[src/rtl/assign_chain_pkg.sv]
// Shared types and constants for the assign-chain engine.
package assign_chain_pkg;

  typedef enum logic [1:0] {
    IDLE = 2'd0,
    EXEC = 2'd1,
    HOLD = 2'd2,
    DONE = 2'd3
  } state_t;

  localparam logic [1:0] STEP_A = 2'd0;
  localparam logic [1:0] STEP_D = 2'd1;
  localparam logic [1:0] STEP_B = 2'd2;
  localparam logic [1:0] STEP_C = 2'd3;

  localparam int DEF_SUB_K = 3;
  localparam int DEF_ADD_K = 10;

endpackage

[src/rtl/assign_chain_alu.sv]
// Combinational next-value logic for the chain a=b+c, d=a-SUB_K, b=d+ADD_K, c=c+1.
// PARALLEL=1 applies all four updates from the old values at once.
module assign_chain_alu
  import assign_chain_pkg::*;
#(
  parameter int WIDTH    = 32,
  parameter int SUB_K    = DEF_SUB_K,
  parameter int ADD_K    = DEF_ADD_K,
  parameter bit PARALLEL = 1'b0
) (
  input  logic [1:0]              sel_i,
  input  logic signed [WIDTH-1:0] a_i,
  input  logic signed [WIDTH-1:0] b_i,
  input  logic signed [WIDTH-1:0] c_i,
  input  logic signed [WIDTH-1:0] d_i,
  output logic signed [WIDTH-1:0] a_o,
  output logic signed [WIDTH-1:0] b_o,
  output logic signed [WIDTH-1:0] c_o,
  output logic signed [WIDTH-1:0] d_o
);

  localparam logic signed [WIDTH-1:0] SUB_V = WIDTH'(SUB_K);
  localparam logic signed [WIDTH-1:0] ADD_V = WIDTH'(ADD_K);
  localparam logic signed [WIDTH-1:0] ONE_V = WIDTH'(1);

  logic signed [WIDTH-1:0] a_new, b_new, c_new, d_new;

  // All arithmetic wraps modulo 2^WIDTH.
  always_comb begin
    a_new = b_i + c_i;
    d_new = a_i - SUB_V;
    b_new = d_i + ADD_V;
    c_new = c_i + ONE_V;
  end

  always_comb begin
    a_o = a_i;
    b_o = b_i;
    c_o = c_i;
    d_o = d_i;
    if (PARALLEL) begin
      a_o = a_new;
      b_o = b_new;
      c_o = c_new;
      d_o = d_new;
    end else begin
      case (sel_i)
        STEP_A:  a_o = a_new;
        STEP_D:  d_o = d_new;
        STEP_B:  b_o = b_new;
        default: c_o = c_new;
      endcase
    end
  end

endmodule

[src/rtl/assign_chain_engine.sv]
// Clocked assign-chain engine: one update per EXEC, each result published on a valid/ready stream.
// Define ASSIGN_CHAIN_PARALLEL_EN to update all four registers per EXEC (one result per round).
module assign_chain_engine
  import assign_chain_pkg::*;
#(
  parameter int WIDTH  = 32,
  parameter int ROUNDS = 4,
  parameter int SUB_K  = DEF_SUB_K,
  parameter int ADD_K  = DEF_ADD_K,
  localparam int RW    = $clog2(ROUNDS + 1)
) (
  input  logic             clk,
  input  logic             rst,
  input  logic             start,
  input  logic [WIDTH-1:0] a_in,
  input  logic [WIDTH-1:0] b_in,
  input  logic [WIDTH-1:0] c_in,
  input  logic [WIDTH-1:0] d_in,
  output logic             busy,
  output logic             step_valid,
  input  logic             step_ready,
  output logic [1:0]       step_idx,
  output logic [RW-1:0]    round_idx,
  output logic [WIDTH-1:0] a_out,
  output logic [WIDTH-1:0] b_out,
  output logic [WIDTH-1:0] c_out,
  output logic [WIDTH-1:0] d_out,
  output logic             done
);

`ifdef ASSIGN_CHAIN_PARALLEL_EN
  localparam bit PAR = 1'b1;
`else
  localparam bit PAR = 1'b0;
`endif

  localparam logic [RW-1:0] LAST_R = RW'(ROUNDS - 1);

  state_t                  state_q;
  logic signed [WIDTH-1:0] a_q, b_q, c_q, d_q;
  logic signed [WIDTH-1:0] a_d, b_d, c_d, d_d;
  logic [1:0]              step_q;
  logic [RW-1:0]           round_q;
  logic                    valid_q, busy_q, done_q;
  logic                    last_step;

  assign last_step = (step_q == STEP_C) && (round_q == LAST_R);

  assign_chain_alu #(
    .WIDTH   (WIDTH),
    .SUB_K   (SUB_K),
    .ADD_K   (ADD_K),
    .PARALLEL(PAR)
  ) u_alu (
    .sel_i(step_q),
    .a_i  (a_q),
    .b_i  (b_q),
    .c_i  (c_q),
    .d_i  (d_q),
    .a_o  (a_d),
    .b_o  (b_d),
    .c_o  (c_d),
    .d_o  (d_d)
  );

  always_ff @(posedge clk) begin
    if (rst) begin
      state_q <= IDLE;
      a_q     <= '0;
      b_q     <= '0;
      c_q     <= '0;
      d_q     <= '0;
      step_q  <= STEP_A;
      round_q <= '0;
      valid_q <= 1'b0;
      busy_q  <= 1'b0;
      done_q  <= 1'b0;
    end else begin
      case (state_q)
        IDLE: begin
          // Only IDLE looks at start, so a start during a run is dropped.
          if (start) begin
            a_q     <= a_in;
            b_q     <= b_in;
            c_q     <= c_in;
            d_q     <= d_in;
            step_q  <= STEP_A;
            round_q <= '0;
            busy_q  <= 1'b1;
            state_q <= EXEC;
          end
        end
        EXEC: begin
          a_q     <= a_d;
          b_q     <= b_d;
          c_q     <= c_d;
          d_q     <= d_d;
          if (PAR) step_q <= STEP_C;
          valid_q <= 1'b1;
          state_q <= HOLD;
        end
        HOLD: begin
          if (step_ready) begin
            valid_q <= 1'b0;
            if (last_step) begin
              busy_q  <= 1'b0;
              done_q  <= 1'b1;
              state_q <= DONE;
            end else begin
              if (!PAR) step_q <= step_q + 2'd1;
              if (step_q == STEP_C) round_q <= round_q + RW'(1);
              state_q <= EXEC;
            end
          end
        end
        default: begin
          done_q  <= 1'b0;
          state_q <= IDLE;
        end
      endcase
    end
  end

  assign busy       = busy_q;
  assign step_valid = valid_q;
  assign step_idx   = step_q;
  assign round_idx  = round_q;
  assign a_out      = a_q;
  assign b_out      = b_q;
  assign c_out      = c_q;
  assign d_out      = d_q;
  assign done       = done_q;

endmodule
[config.mk]
export PLATFORM = ihp-sg13g2
export DESIGN_NAME = assign_chain_engine
export DESIGN_NICKNAME = d
export VERILOG_FILES = /design/src/rtl/assign_chain_pkg.sv /design/src/rtl/assign_chain_alu.sv /design/src/rtl/assign_chain_engine.sv
export SDC_FILE = /design/constraint.sdc
export NUM_CORES = 1
export LEC_CHECK = 0
export BUFFER_PORTS_ARGS = -buffer_cell sg13g2_buf_4
export CAP_MARGIN = 20
export CORE_MARGIN = 30
export CORE_UTILIZATION = 57
export DETAILED_ROUTE_END_ITERATION = 7
export PLACE_DENSITY = 0.91
export SETUP_SLACK_MARGIN = 0.2
export SLEW_MARGIN = 20
export SYNTH_ARGS = -nofsm -noshare
export SYNTH_HDL_FRONTEND = slang
export SYNTH_SLANG_ARGS = --single-unit
[constraint.sdc]
create_clock -name clk -period 2.9 [get_ports clk]
set_input_delay 0 -clock clk [delete_from_list [all_inputs] [get_ports clk]]
set_output_delay 0 -clock clk [all_outputs]
set_load 0.005 [all_outputs]
==> results of run 1 <==
-- cells in the final DEF, fill, tap and decap left out, drive strengths merged --
cell,count
buf,460
nand2,260
o21ai,172
nor2,149
a21oi,143
dfrbpq,138
tiehi,138
dlygate4sd3,133
inv,61
xnor2,55
nor3,55
xor2,46
a22oi,43
nand3,37
and2,36
nand4,22
a21o,20
a221oi,18
or2,18
nor4,17
nor2b,16
nand2b,15
and3,13
and4,11
mux2,7
or3,6
or4,3
nand3b,2
-- cell families after synthesis --
| logic type | share of synthesized area (%) |
|---|---|
| XOR/XNOR | 7.58 |
| AND/OR/NAND/NOR | 28.7 |
| other | 0.0375 |
| flip-flops | 34.9 |
| AO/OA/AOI/OAI | 19.9 |
| buffers and inverters | 8.14 |
| multiplexers | 0.666 |
-- repair_timing --
action	CTS	global route
endpoints found under the setup margin	0	2
hold endpoints to repair	131	0
setup buffers	0	5
hold buffers	133	0
-- per-stage QoR --
stage / instances / utilization, %
floorplan: 1640 / -
global placement: 1897 / 71.8
detailed placement: 1897 / 71.8
CTS: 2089 / 83.0
global route: 2094 / 83.1
finish: 2094 / 83.1
-- registers in the layout, indices dropped and copies added (netlist names), 2 cells and up --
name       count
d_out         32
state_q        2
step_idx       2
round_idx      3
b_out         32
a_out         32
c_out         32
-- power by group through the flow --
stage | clock network, uW | registers [uW] | logic, uW
floorplan | 0 | 2870 | 649
global placement | 0 | 2940 | 1050
detailed placement | 0 | 2950 | 1080
CTS | 2390 | 2930 | 1210
global route | 2510 | 2950 | 1360
finish | 2420 | 2940 | 1270
-- cell type report --
class	count	area, sq um	share of cell area, %
Multi-Input combinational cell	1164	11000	39.7
Timing Repair Buffer	544	7120	25.7
Sequential cell	138	6760	24.4
Clock buffer	49	1500	5.43
Tie cell	138	1000	3.61
Inverter	51	278	1.00
Clock inverter	10	54.4	0.196
-- metal layers --
metal	vias up	routed length [um]	GRT usage [%]
Metal5	-	63	0
Metal4	11	8980	3.04
Metal3	1114	24500	18.3
Metal2	6215	32900	38.2
Metal1	6238	-	-
-- critical path, cell delays in order, from the launching register on --
cell and delay (ns):
sg13g2_dfrbpq_1 0.23, sg13g2_a21o_1 0.21, sg13g2_nor4_2 0.22, sg13g2_nand4_1 0.39
sg13g2_nor4_2 0.23, sg13g2_nand4_1 0.37, sg13g2_nor4_2 0.24, sg13g2_nor2b_1 0.17
sg13g2_xnor2_1 0.07, sg13g2_o21ai_1 0.09, sg13g2_nand2_1 0.09, sg13g2_a21oi_2 0.07
-- worst min path at each step --
stage | end | slack [ns] | depth (start not counted)
2_1_floorplan | c_out[0] | 0.11 | 2
3_3_place_gp | state_q[0] | 0.20 | 3
3_5_place_dp | c_out[0] | 0.21 | 3
4_1_cts | d_out[18] | 0.00009 | 5
5_1_grt | d_out[18] | 0.03 | 5
6_report | a_out[29] | 0.04 | 6
==> summary.md, run 1 <==
| Metric | Value |
|---|---|
| Clock Latency Late Sink | 0.37 ns |
| Final hold violation count | 0 |
| Die outline height | 244 um |
| Maximum buffer depth of the clock tree | 3 |
| Post-place instance area | 24000 sq um |
| FF-to-FF path depth | 11 |
| Ys flop type | sg13g2_dfrbpq_1 |
| Fraction of layout cells with a size suffix above 1 | 16.2% |
| Number of max-slew violations in the final report | 0 |
| Clock skew | 0.0107 ns |
| Worst Path Required | 3.15 ns |
| Pin count of the biggest net entering global routing | 17 |
| Average detailed-routed wire length per instance | 31.7 um |
| Effective utilization at floorplan | 58.0% |
| Number of I/O pins | 268 |
| Sum Neg Setup Slack | 0 ns |
| Number of levels in the clock H-tree | 5 |
| Via count of the first global-routing pass | 12400 |
| Power density over the cells | 239 nW/um^2 |
| Relative slew margins | 79.8% |
| Total of endpoints with negative setup slack in the final report | 0 |
| Core area | 33400 sq um |
| Avg Vias per Cell | 6.48 |
| Max Clock Freq | 396 MHz |
| 1st-pass router iterations | 5 |
| Post_cts resized | 0 |
| Violated checks | fanout limit |
| Final Worst Setup Slack | 0.377 ns |
| Distinct cell type count after synthesis | 40 |
| Count of nets after finishing | 2218 |
| Number of port buffers | 267 |
| Part of the power in combinational logic | 19.1% |
| Combined global-route utilization of all metal layers | 14.2% |
| Inserted Clock Buffers | 49 |
| CTS tree | done |
| Sort of element at the start of the critical path | flop |
| Slack of the worst reg-to-reg path | 0.38 ns |
| Avg Synthesized Cell Area | 12.9 sq um |
| Number of storage elements in the synthesis netlist | 138 |
| Sum of routed wire length over all layers | 66400 um |
| Max-cap check violation count | 0 |
| Clock period minus worst slack | 2.52 ns |
| Clock Root Buffer | sg13g2_buf_8 |
| Switching share of total power | 24.1% |
| Critical Path Fanout Max | 5 |
| Sequential fraction of design power | 44.4% |
| Arrival time reported for the critical path endpoint | 2.77 ns |
| Period Utilization, post-route | 87.0% |
| Maximum ir drop on the vdd rail | 6.73 mV |
| Die ar. | 59700 sq um |
| Worst slack, placed | 0.510 ns |
| DRC viols | 0 |
| Area added between synthesis and finish | 43.3% |
| Number of core rows | 48 |
| Crit end category | flop |
| Share of Yosys cell area claimed by the top area cell type | 34.9% |
| ANT cells | 0 |
| Dominant cell by count in the synthesized netlist | sg13g2_nand2_1 |
| Final GP Congestion | 0.617 |
| Sequential cell area fraction in the yosys report | 34.9% |
| Number of tap instances | 0 |
| Slew of the pin with the lowest slew margin | 0.507 ns |
| Clock network power share | 36.5% |
| List of most frequent post-synthesis cells | sg13g2_nand2_1, sg13g2_o21ai_1, sg13g2_nor2_1 |
| Leakage | 0.620 uW |
| Leading post-synthesis cells by cell area | sg13g2_dfrbpq_1, sg13g2_nand2_1, sg13g2_o21ai_1, sg13g2_a21oi_1, sg13g2_nor2_1 |
| Iteration-0 DRC count of the detailed router | 1424 |
| HPWL Detailed | 47300 um |
| Total via count after detailed routing | 13600 |
| Final-layout worst hold slack | 0.0360 ns |
| Syn. warnings | 1 |
| Netlist Area Pre-Place | 19300 sq um |
| Worst min-delay path class | input port to flop |
| Int Pwr | 5020 uW |
| Endpoint of the lowest-slack register-to-register path | d_out[31] |
| Instance count of the mapped netlist | 1503 |
| NetSw | 1600 uW |
| Post-route antenna net violation count | 0 |
| RSZ-0062 raised after global routing | no |
| Dominant cell type by area after synthesis | sg13g2_dfrbpq_1 |
| Setup Crit Path Kind | flop to flop |
| Total Power Consumption | 6620 uW |
| Reg2Reg Launch Point | a_out[1] |
| Filler cells | 1196 |
| Critical path destination | d_out[31] |
| Start point of the critical path | a_out[1] |
| CTS clk-pin slew, worst paths | 0.03 ns |
| Number of antenna violations at the first check in global routing | 0 |
| Pins over their fanout limit | 1 |
| First-pass GRT wire length | 95300 um |
| Area of all placed cells without fillers | 27700 sq um |
| Die X | 244 um |
| Total gr overflow | 0 |
| Sinks on the clock net | 138 |
| Startpoint of the lowest-slack hold path | a_in[29] |
| Run status | complete, but fails checks |
(Power assumes the default switching activity.)
==> inputs of run 2 (changes only) <==
--- a/config.mk
+++ b/config.mk
@@ -8,9 +8,9 @@
 export BUFFER_PORTS_ARGS = -buffer_cell sg13g2_buf_4
 export CAP_MARGIN = 20
 export CORE_MARGIN = 30
-export CORE_UTILIZATION = 57
+export CORE_UTILIZATION = 55
 export DETAILED_ROUTE_END_ITERATION = 7
-export PLACE_DENSITY = 0.91
+export PLACE_DENSITY = 0.89
 export SETUP_SLACK_MARGIN = 0.2
 export SLEW_MARGIN = 20
 export SYNTH_ARGS = -nofsm -noshare
==> run 2 against run 1 <==
Net effect:
- the flow still finishes with violations (fanout limit)
- setup slack got worse by 0.046 ns
- total power decreased by 0.34%
- register-to-register slack got worse by 0.05 ns
- hold slack improved by 0.15 ns
- critical endpoint is now a_out[18]
==> summary.md, run 2 (synthesis gave the netlist of run 1 again) <==
| Metric | Value |
|---|---|
| Run status | complete, but fails checks (unchanged) |
| Violated checks | fanout limit (unchanged) |
| CTS clk-pin slew, worst paths | 0.03 ns (about the same) |
| Reg2Reg Launch Point | c_out[1] (was a_out[1]) |
| Total Power Consumption | 6600 uW (was 6620 uW) |
| Combined area of the multi-input logic cells | 11000 sq um (unchanged) |
| Filler cells | 1357 (was 1196) |
| Avg Vias per Cell | 6.28 (was 6.48) |
| Slew of the pin with the lowest slew margin | 0.533 ns (was 0.507 ns) |
| Setup Crit Path Kind | flop to flop (unchanged) |
| Part of the power in combinational logic | 19.2% (was 19.1%) |
| Relative slew margins | 78.7% (was 79.8%) |
| Sum Neg Setup Slack | 0 ns (unchanged) |
| Clock period minus worst slack | 2.57 ns (was 2.52 ns) |
| Critical Path Fanout Max | 8 (was 5) |
| Number of tap instances | 0 (unchanged) |
| Slack of the worst reg-to-reg path | 0.33 ns (was 0.38 ns) |
| Core area | 34700 sq um (was 33400 sq um) |
| Number of I/O pins | 268 (unchanged) |
| Die ar. | 61300 sq um (was 59700 sq um) |
| Total via count after detailed routing | 13200 (was 13600) |
| Maximum ir drop on the vdd rail | 9.88 mV (was 6.73 mV) |
| Crit end category | flop (unchanged) |
| DRC viols | 0 (unchanged) |
| Max Clock Freq | 389 MHz (was 396 MHz) |
| Int Pwr | 5030 uW (was 5020 uW) |
| Worst min-delay path class | input port to flop (unchanged) |
| FF-to-FF path depth | 12 (was 11) |
| Sequential fraction of design power | 44.6% (was 44.4%) |
| Arrival time reported for the critical path endpoint | 2.82 ns (was 2.77 ns) |
| HPWL Detailed | 46600 um (was 47300 um) |
| Hold path depth | 7 (was 6) |
| CTS tree | done (unchanged) |
| Power density over the cells | 237 nW/um^2 (was 239 nW/um^2) |
| ANT cells | 0 (unchanged) |
| Clock skew | 0.0139 ns (was 0.0107 ns) |
| Maximum buffer depth of the clock tree | 3 (unchanged) |
| Commonest non-fill, non-tap cell in the layout | sg13g2_buf_4 (unchanged) |
| RSZ-0062 raised after global routing | yes (was no) |
| Number of port buffers | 267 (unchanged) |
| Pins over their fanout limit | 1 (unchanged) |
| Die outline height | 248 um (was 244 um) |
| Effective utilization at floorplan | 55.8% (was 58.0%) |
| Count of nets after finishing | 2228 (was 2218) |
| Clock network power share | 36.2% (was 36.5%) |
| NetSw | 1570 uW (was 1600 uW) |
| Post-route antenna net violation count | 0 (unchanged) |
| Sum of routed wire length over all layers | 63800 um (was 66400 um) |
| Commonest cells after routing, fill and taps aside | sg13g2_buf_4, sg13g2_nand2_1, sg13g2_o21ai_1 (unchanged) |
| Max-cap check violation count | 0 (unchanged) |
| Final hold violation count | 0 (unchanged) |
| Total of endpoints with negative setup slack in the final report | 0 (unchanged) |
| Worst Path Required | 3.15 ns (about the same) |
| Period Utilization, post-route | 88.6% (was 87.0%) |
| Number of core rows | 49 (was 48) |
| Hold Path End | a_out[31] (was a_out[29]) |
| Switching share of total power | 23.8% (was 24.1%) |
| Clock Root Buffer | sg13g2_buf_8 (unchanged) |
| 1st-pass router iterations | 5 (unchanged) |
| Iteration-0 DRC count of the detailed router | 1173 (was 1424) |
| Total gr overflow | 0 (unchanged) |
| Die X | 248 um (was 244 um) |
| Non-Filler Instances | 2104 (was 2094) |
| Area added between synthesis and finish | 43.9% (was 43.3%) |
| Inserted Clock Buffers | 49 (unchanged) |
| Inst Count DP | 1897 (unchanged) |
| Via count of the first global-routing pass | 12800 (was 12400) |
| Clock Latency Late Sink | 0.38 ns (was 0.37 ns) |
| Final GP Congestion | 0.591 (was 0.617) |
| Sinks on the clock net | 138 (unchanged) |
| First-pass GRT wire length | 94200 um (was 95300 um) |
| Fraction of layout cells with a size suffix above 1 | 15.8% (was 16.2%) |
| Average detailed-routed wire length per instance | 30.3 um (was 31.7 um) |
| Pin count of the biggest net entering global routing | 17 (unchanged) |
| Number of max-slew violations in the final report | 0 (unchanged) |
| Leakage | 0.688 uW (was 0.620 uW) |
| Number of antenna violations at the first check in global routing | 0 (unchanged) |
| Sort of element at the start of the critical path | flop (unchanged) |
| Endpoint of the lowest-slack register-to-register path | a_out[18] (was d_out[31]) |
| Sequential cell area in the final layout | 6760 sq um (unchanged) |
| Combined global-route utilization of all metal layers | 13.5% (was 14.2%) |
| Startpoint of the lowest-slack hold path | a_in[31] (was a_in[29]) |
| Number of levels in the clock H-tree | 5 (unchanged) |
[run 2: cell count changes in the layout (fill, tap and decap cells not counted), sizes merged]
cell	previous run	this run
buf	460	463
dlygate4sd3	133	140
[run 2: power groups by stage]
stage	combinational (uW)	sequential (uW)	clock (uW)
floorplan	649	2870	0
global placement	1040	2940	0
detailed placement	1070	2950	0
CTS	1210	2930	2370
global route	1370	2960	2480
finish	1270	2940	2390
[run 2: metal layers]
layer | GRT usage, % | vias to the layer above | wire length, um
Metal2 | 31.6 | 6101 | 28900
Metal3 | 21.0 | 827 | 28300
Metal4 | 2.62 | 18 | 6490
Metal5 | 0 | - | 96
Metal1 | - | 6258 | -
[run 2: stage by stage]
step	hold WS (ns)	setup WS [ns]	util [%]	instance area (sq um)
floorplan	0.114	0.900	-	20300
global placement	0.202	0.669	69.0	23900
detailed placement	0.207	0.589	69.0	23900
CTS	0.149	0.341	80.1	27800
global route	0.205	0.157	80.3	27800
finish	0.183	0.331	80.3	27800
[run 2: worst max path at each step]
stage	end	from	cells after the start	slack (ns)
detailed placement	d_out[31]	a_out[0]	11	0.59
finish	a_out[18]	c_out[1]	12	0.33
floorplan	a_out[19]	c_out[0]	14	0.90
global placement	d_out[31]	a_out[0]	11	0.67
global route	a_out[18]	c_out[1]	12	0.16
CTS	c_out[31]	c_out[3]	12	0.34
[run 2: layout make-up]
cell class	count	share of cell area (%)
Tie cell	138	3.60
Clock inverter	10	0.196
Multi-Input combinational cell	1164	39.5
Timing Repair Buffer	554	26.0
Sequential cell	138	24.3
Clock buffer	49	5.40
Inverter	51	0.997
[run 2: repair_timing]
item / 4_1_cts / 5_1_grt
setup buffers: 0 / 8
hold endpoints to repair: 135 / 0
gates resized for setup: 0 / 0
endpoints found under the setup margin: 0 / 3
hold buffers: 140 / 0
[run 2: worst max-delay path: stages (launching register included)]
cell and delay (ns):
sg13g2_dfrbpq_1 0.28, sg13g2_a22oi_1 0.16, sg13g2_nor4_2 0.25, sg13g2_o21ai_1 0.15, sg13g2_a221oi_1 0.25, sg13g2_or2_1 0.16, sg13g2_o21ai_1 0.08, sg13g2_nand4_1 0.14
sg13g2_a21oi_2 0.08, sg13g2_o21ai_1 0.21, sg13g2_mux2_2 0.24, sg13g2_o21ai_1 0.07, sg13g2_dlygate4sd3_1 0.37
==> inputs of run 3 (changes only) <==
--- a/config.mk
+++ b/config.mk
@@ -7,9 +7,9 @@
 export LEC_CHECK = 0
 export BUFFER_PORTS_ARGS = -buffer_cell sg13g2_buf_4
 export CAP_MARGIN = 20
-export CORE_MARGIN = 30
 export CORE_UTILIZATION = 55
 export DETAILED_ROUTE_END_ITERATION = 7
+export MAX_ROUTING_LAYER = Metal4
 export PLACE_DENSITY = 0.89
 export SETUP_SLACK_MARGIN = 0.2
 export SLEW_MARGIN = 20
==> run 3 against run 2 <==
Net effect:
- the flow still finishes with violations (fanout limit)
- hold slack worse by 0.15 ns
- clock-buffer cell count is the same
- sequential share of layout area about the same
- largest cell class unchanged
- largest power group unchanged
- highest routed layer is now Metal4
==> summary.md, run 3 (synthesis gave the netlist of run 1 again) <==
| Metric | Value |
|---|---|
| Run status | complete, but fails checks (unchanged) |
| Violated checks | fanout limit (unchanged) |
| Count of nets after finishing | 2225 (was 2228) |
| Max stage delay on crit path | 0.38 ns (was 0.37 ns) |
| Sort of element at the start of the critical path | flop (unchanged) |
| Setup Crit Path Kind | flop to flop (unchanged) |
| Number of port buffers | 267 (unchanged) |
| Filler cells | 1356 (was 1357) |
| Worst slack, placed | 0.397 ns (was 0.589 ns) |
| ANT cells | 0 (unchanged) |
| Commonest non-fill, non-tap cell in the layout | sg13g2_buf_4 (unchanged) |
| Average detailed-routed wire length per instance | 28.1 um (was 30.3 um) |
| Die X | 223 um (was 248 um) |
| Switching share of total power | 23.5% (was 23.8%) |
| NetSw | 1550 uW (was 1570 uW) |
| Final Worst Setup Slack | 0.292 ns (was 0.331 ns) |
| Clock network power share | 36.4% (was 36.2%) |
| Power density over the cells | 236 nW/um^2 (was 237 nW/um^2) |
| Critical path buffers and inverters | 2 (was 1) |
| Total Power Consumption | 6570 uW (was 6600 uW) |
| Core area | 34700 sq um (unchanged) |
| CP top delay family | simple AND/OR/NAND/NOR gates (was compound AO/OA/AOI/OAI gates) |
| Combined global-route utilization of all metal layers | 21.5% (was 13.5%) |
| CTS clk-pin slew, worst paths | 0.03 ns (about the same) |
| Post-route antenna net violation count | 0 (unchanged) |
| Arrival time reported for the critical path endpoint | 2.86 ns (was 2.82 ns) |
| Sum of routed wire length over all layers | 59100 um (was 63800 um) |
| Number of levels in the clock H-tree | 5 (unchanged) |
| Slew of the pin with the lowest slew margin | 0.551 ns (was 0.533 ns) |
| Pins over their fanout limit | 1 (unchanged) |
| Fraction of layout cells with a size suffix above 1 | 16.1% (was 15.8%) |
| Clock period minus worst slack | 2.61 ns (was 2.57 ns) |
| Critical path, cell by cell | xor2_1 > and3_1 > nand4_1 > or4_1 > o21ai_1 > o21ai_1 > buf_2 > o21ai_1 > nand4_1 > and3_1 > nor3_1 > nor4_1 > dlygate4sd3_1 (was a22oi_1 > nor4_2 > o21ai_1 > a221oi_1 > or2_1 > o21ai_1 > nand4_1 > a21oi_2 > o21ai_1 > mux2_2 > o21ai_1 > dlygate4sd3_1) |
| Number of tap instances | 0 (unchanged) |
| Max-cap check violation count | 0 (unchanged) |
| 1st-pass router iterations | 5 (unchanged) |
| Worst Path Required | 3.15 ns (about the same) |
| Crit end category | flop (unchanged) |
| Critical path's most frequent cell | sg13g2_o21ai_1 (unchanged) |
| Die outline height | 223 um (was 248 um) |
| Clock Root Buffer | sg13g2_buf_8 (unchanged) |
| Number of core rows | 49 (unchanged) |
| Total gr overflow | 0 (unchanged) |
| DRC viols | 0 (unchanged) |
| Max Clock Freq | 383 MHz (was 389 MHz) |
| Sinks on the clock net | 138 (unchanged) |
| Maximum ir drop on the vdd rail | 9.03 mV (was 9.88 mV) |
| Total of endpoints with negative setup slack in the final report | 0 (unchanged) |
| Critical Path Fanout Max | 8 (unchanged) |
| Number of I/O pins | 268 (unchanged) |
| Avg Vias per Cell | 6.21 (was 6.28) |
| Area added between synthesis and finish | 43.7% (was 43.9%) |
| HPWL Detailed | 43100 um (was 46600 um) |
| CTS tree | done (unchanged) |
| Period Utilization, post-route | 89.9% (was 88.6%) |
| Commonest cells after routing, fill and taps aside | sg13g2_buf_4, sg13g2_nand2_1, sg13g2_o21ai_1 (unchanged) |
| Relative slew margins | 78.0% (was 78.7%) |
| First-pass GRT wire length | 88600 um (was 94200 um) |
| Effective utilization at floorplan | 55.8% (unchanged) |
| Final hold violation count | 0 (unchanged) |
| Part of the power in combinational logic | 18.8% (was 19.2%) |
| RSZ-0062 raised after global routing | no (was yes) |
| Clock skew | 0.0125 ns (was 0.0139 ns) |
| Total via count after detailed routing | 13000 (was 13200) |
| Iteration-0 DRC count of the detailed router | 982 (was 1173) |
| Pin count of the biggest net entering global routing | 17 (unchanged) |
| Maximum buffer depth of the clock tree | 3 (unchanged) |
| Leakage | 0.687 uW (was 0.688 uW) |
| Combined area of the multi-input logic cells | 11000 sq um (unchanged) |
| Number of max-slew violations in the final report | 0 (unchanged) |
| Sequential cell area in the final layout | 6760 sq um (unchanged) |
| Number of antenna violations at the first check in global routing | 0 (unchanged) |
| Inserted Clock Buffers | 49 (unchanged) |
| Int Pwr | 5020 uW (was 5030 uW) |
| Sequential fraction of design power | 44.8% (was 44.6%) |
| Clock Latency Late Sink | 0.38 ns (about the same) |
| Final GP Congestion | 0.707 (was 0.591) |
| Sum Neg Setup Slack | 0 ns (unchanged) |
| Worst-path cell with the longest stage delay | sg13g2_dlygate4sd3_1 (unchanged) |
| Die ar. | 49500 sq um (was 61300 sq um) |
| Via count of the first global-routing pass | 12600 (was 12800) |
| Worst min-delay path class | input port to flop (unchanged) |
run 3: cell count changes in the layout (fill, tap and decap cells not counted):
cell | previous run | this run
sg13g2_buf_2 | 0 | 5
sg13g2_buf_4 | 267 | 268
sg13g2_buf_1 | 147 | 141
sg13g2_dlygate4sd3_1 | 140 | 137
run 3: power by group through the flow:
stage	logic (uW)	registers [uW]	clock network, uW
5_1_grt	1330	2960	2490
6_report	1230	2940	2390
3_5_place_dp	1050	2960	0
3_3_place_gp	1030	2950	0
4_1_cts	1190	2940	2380
2_1_floorplan	649	2870	0
run 3: cell type report:
class,count,share of cell area (%)
timing repair buffer,551,25.9
tie,138,3.60
sequential,138,24.3
clock buffer,49,5.41
multi-input combinational,1164,39.6
clock inverter,10,0.196
inverter,51,0.999
run 3: per-layer routing:
| metal | global-route usage [%] | up-vias | wire [um] | share of wire (%) |
|---|---|---|---|---|
| Metal1 | - | 6257 | - | - |
| Metal2 | 37.8 | 6003 | 27600 | 47 |
| Metal3 | 24.1 | 786 | 26000 | 44 |
| Metal4 | 1.78 | 0 | 5500 | 9.3 |
| Metal5 | - | - | 0 | 0 |
run 3: timing repair:
action | 4_1_cts | 5_1_grt
hold buffers | 137 | 0
endpoints found under the hold margin | 133 | 0
setup endpoints to repair | 0 | 5
setup buffers | 0 | 14
resized for setup | 0 | 1
run 3: path summary, 6_finish.rpt:
kind,start,to,slack [ns],cells past startpoint
worst max-delay path,c_out[12],a_out[28],0.29,13
worst min-delay path,a_in[9],a_out[9],0.03,5
worst max register to register,c_out[12],a_out[28],0.29,13
worst min register to register,b_out[16],b_out[16],0.32,2
run 3: per-stage QoR:
step	std cells	util (%)	instance area, sq um	hold WS [ns]
global placement	1891	68.9	23900	0.187
global route	2101	80.2	27800	0.0335
detailed placement	1891	68.9	23900	0.192
CTS	2087	79.8	27700	0.00761
floorplan	1640	-	20300	0.114
finish	2101	80.2	27800	0.0328
run 3: tightest hold or removal path: cells and delay by family:
| kind | cells | cell delay [ns] |
|---|---|---|
| compound gates | 1 | 0.12 |
| buf+inv | 1 | 0.06 |
| simple gates | 3 | 0.19 |
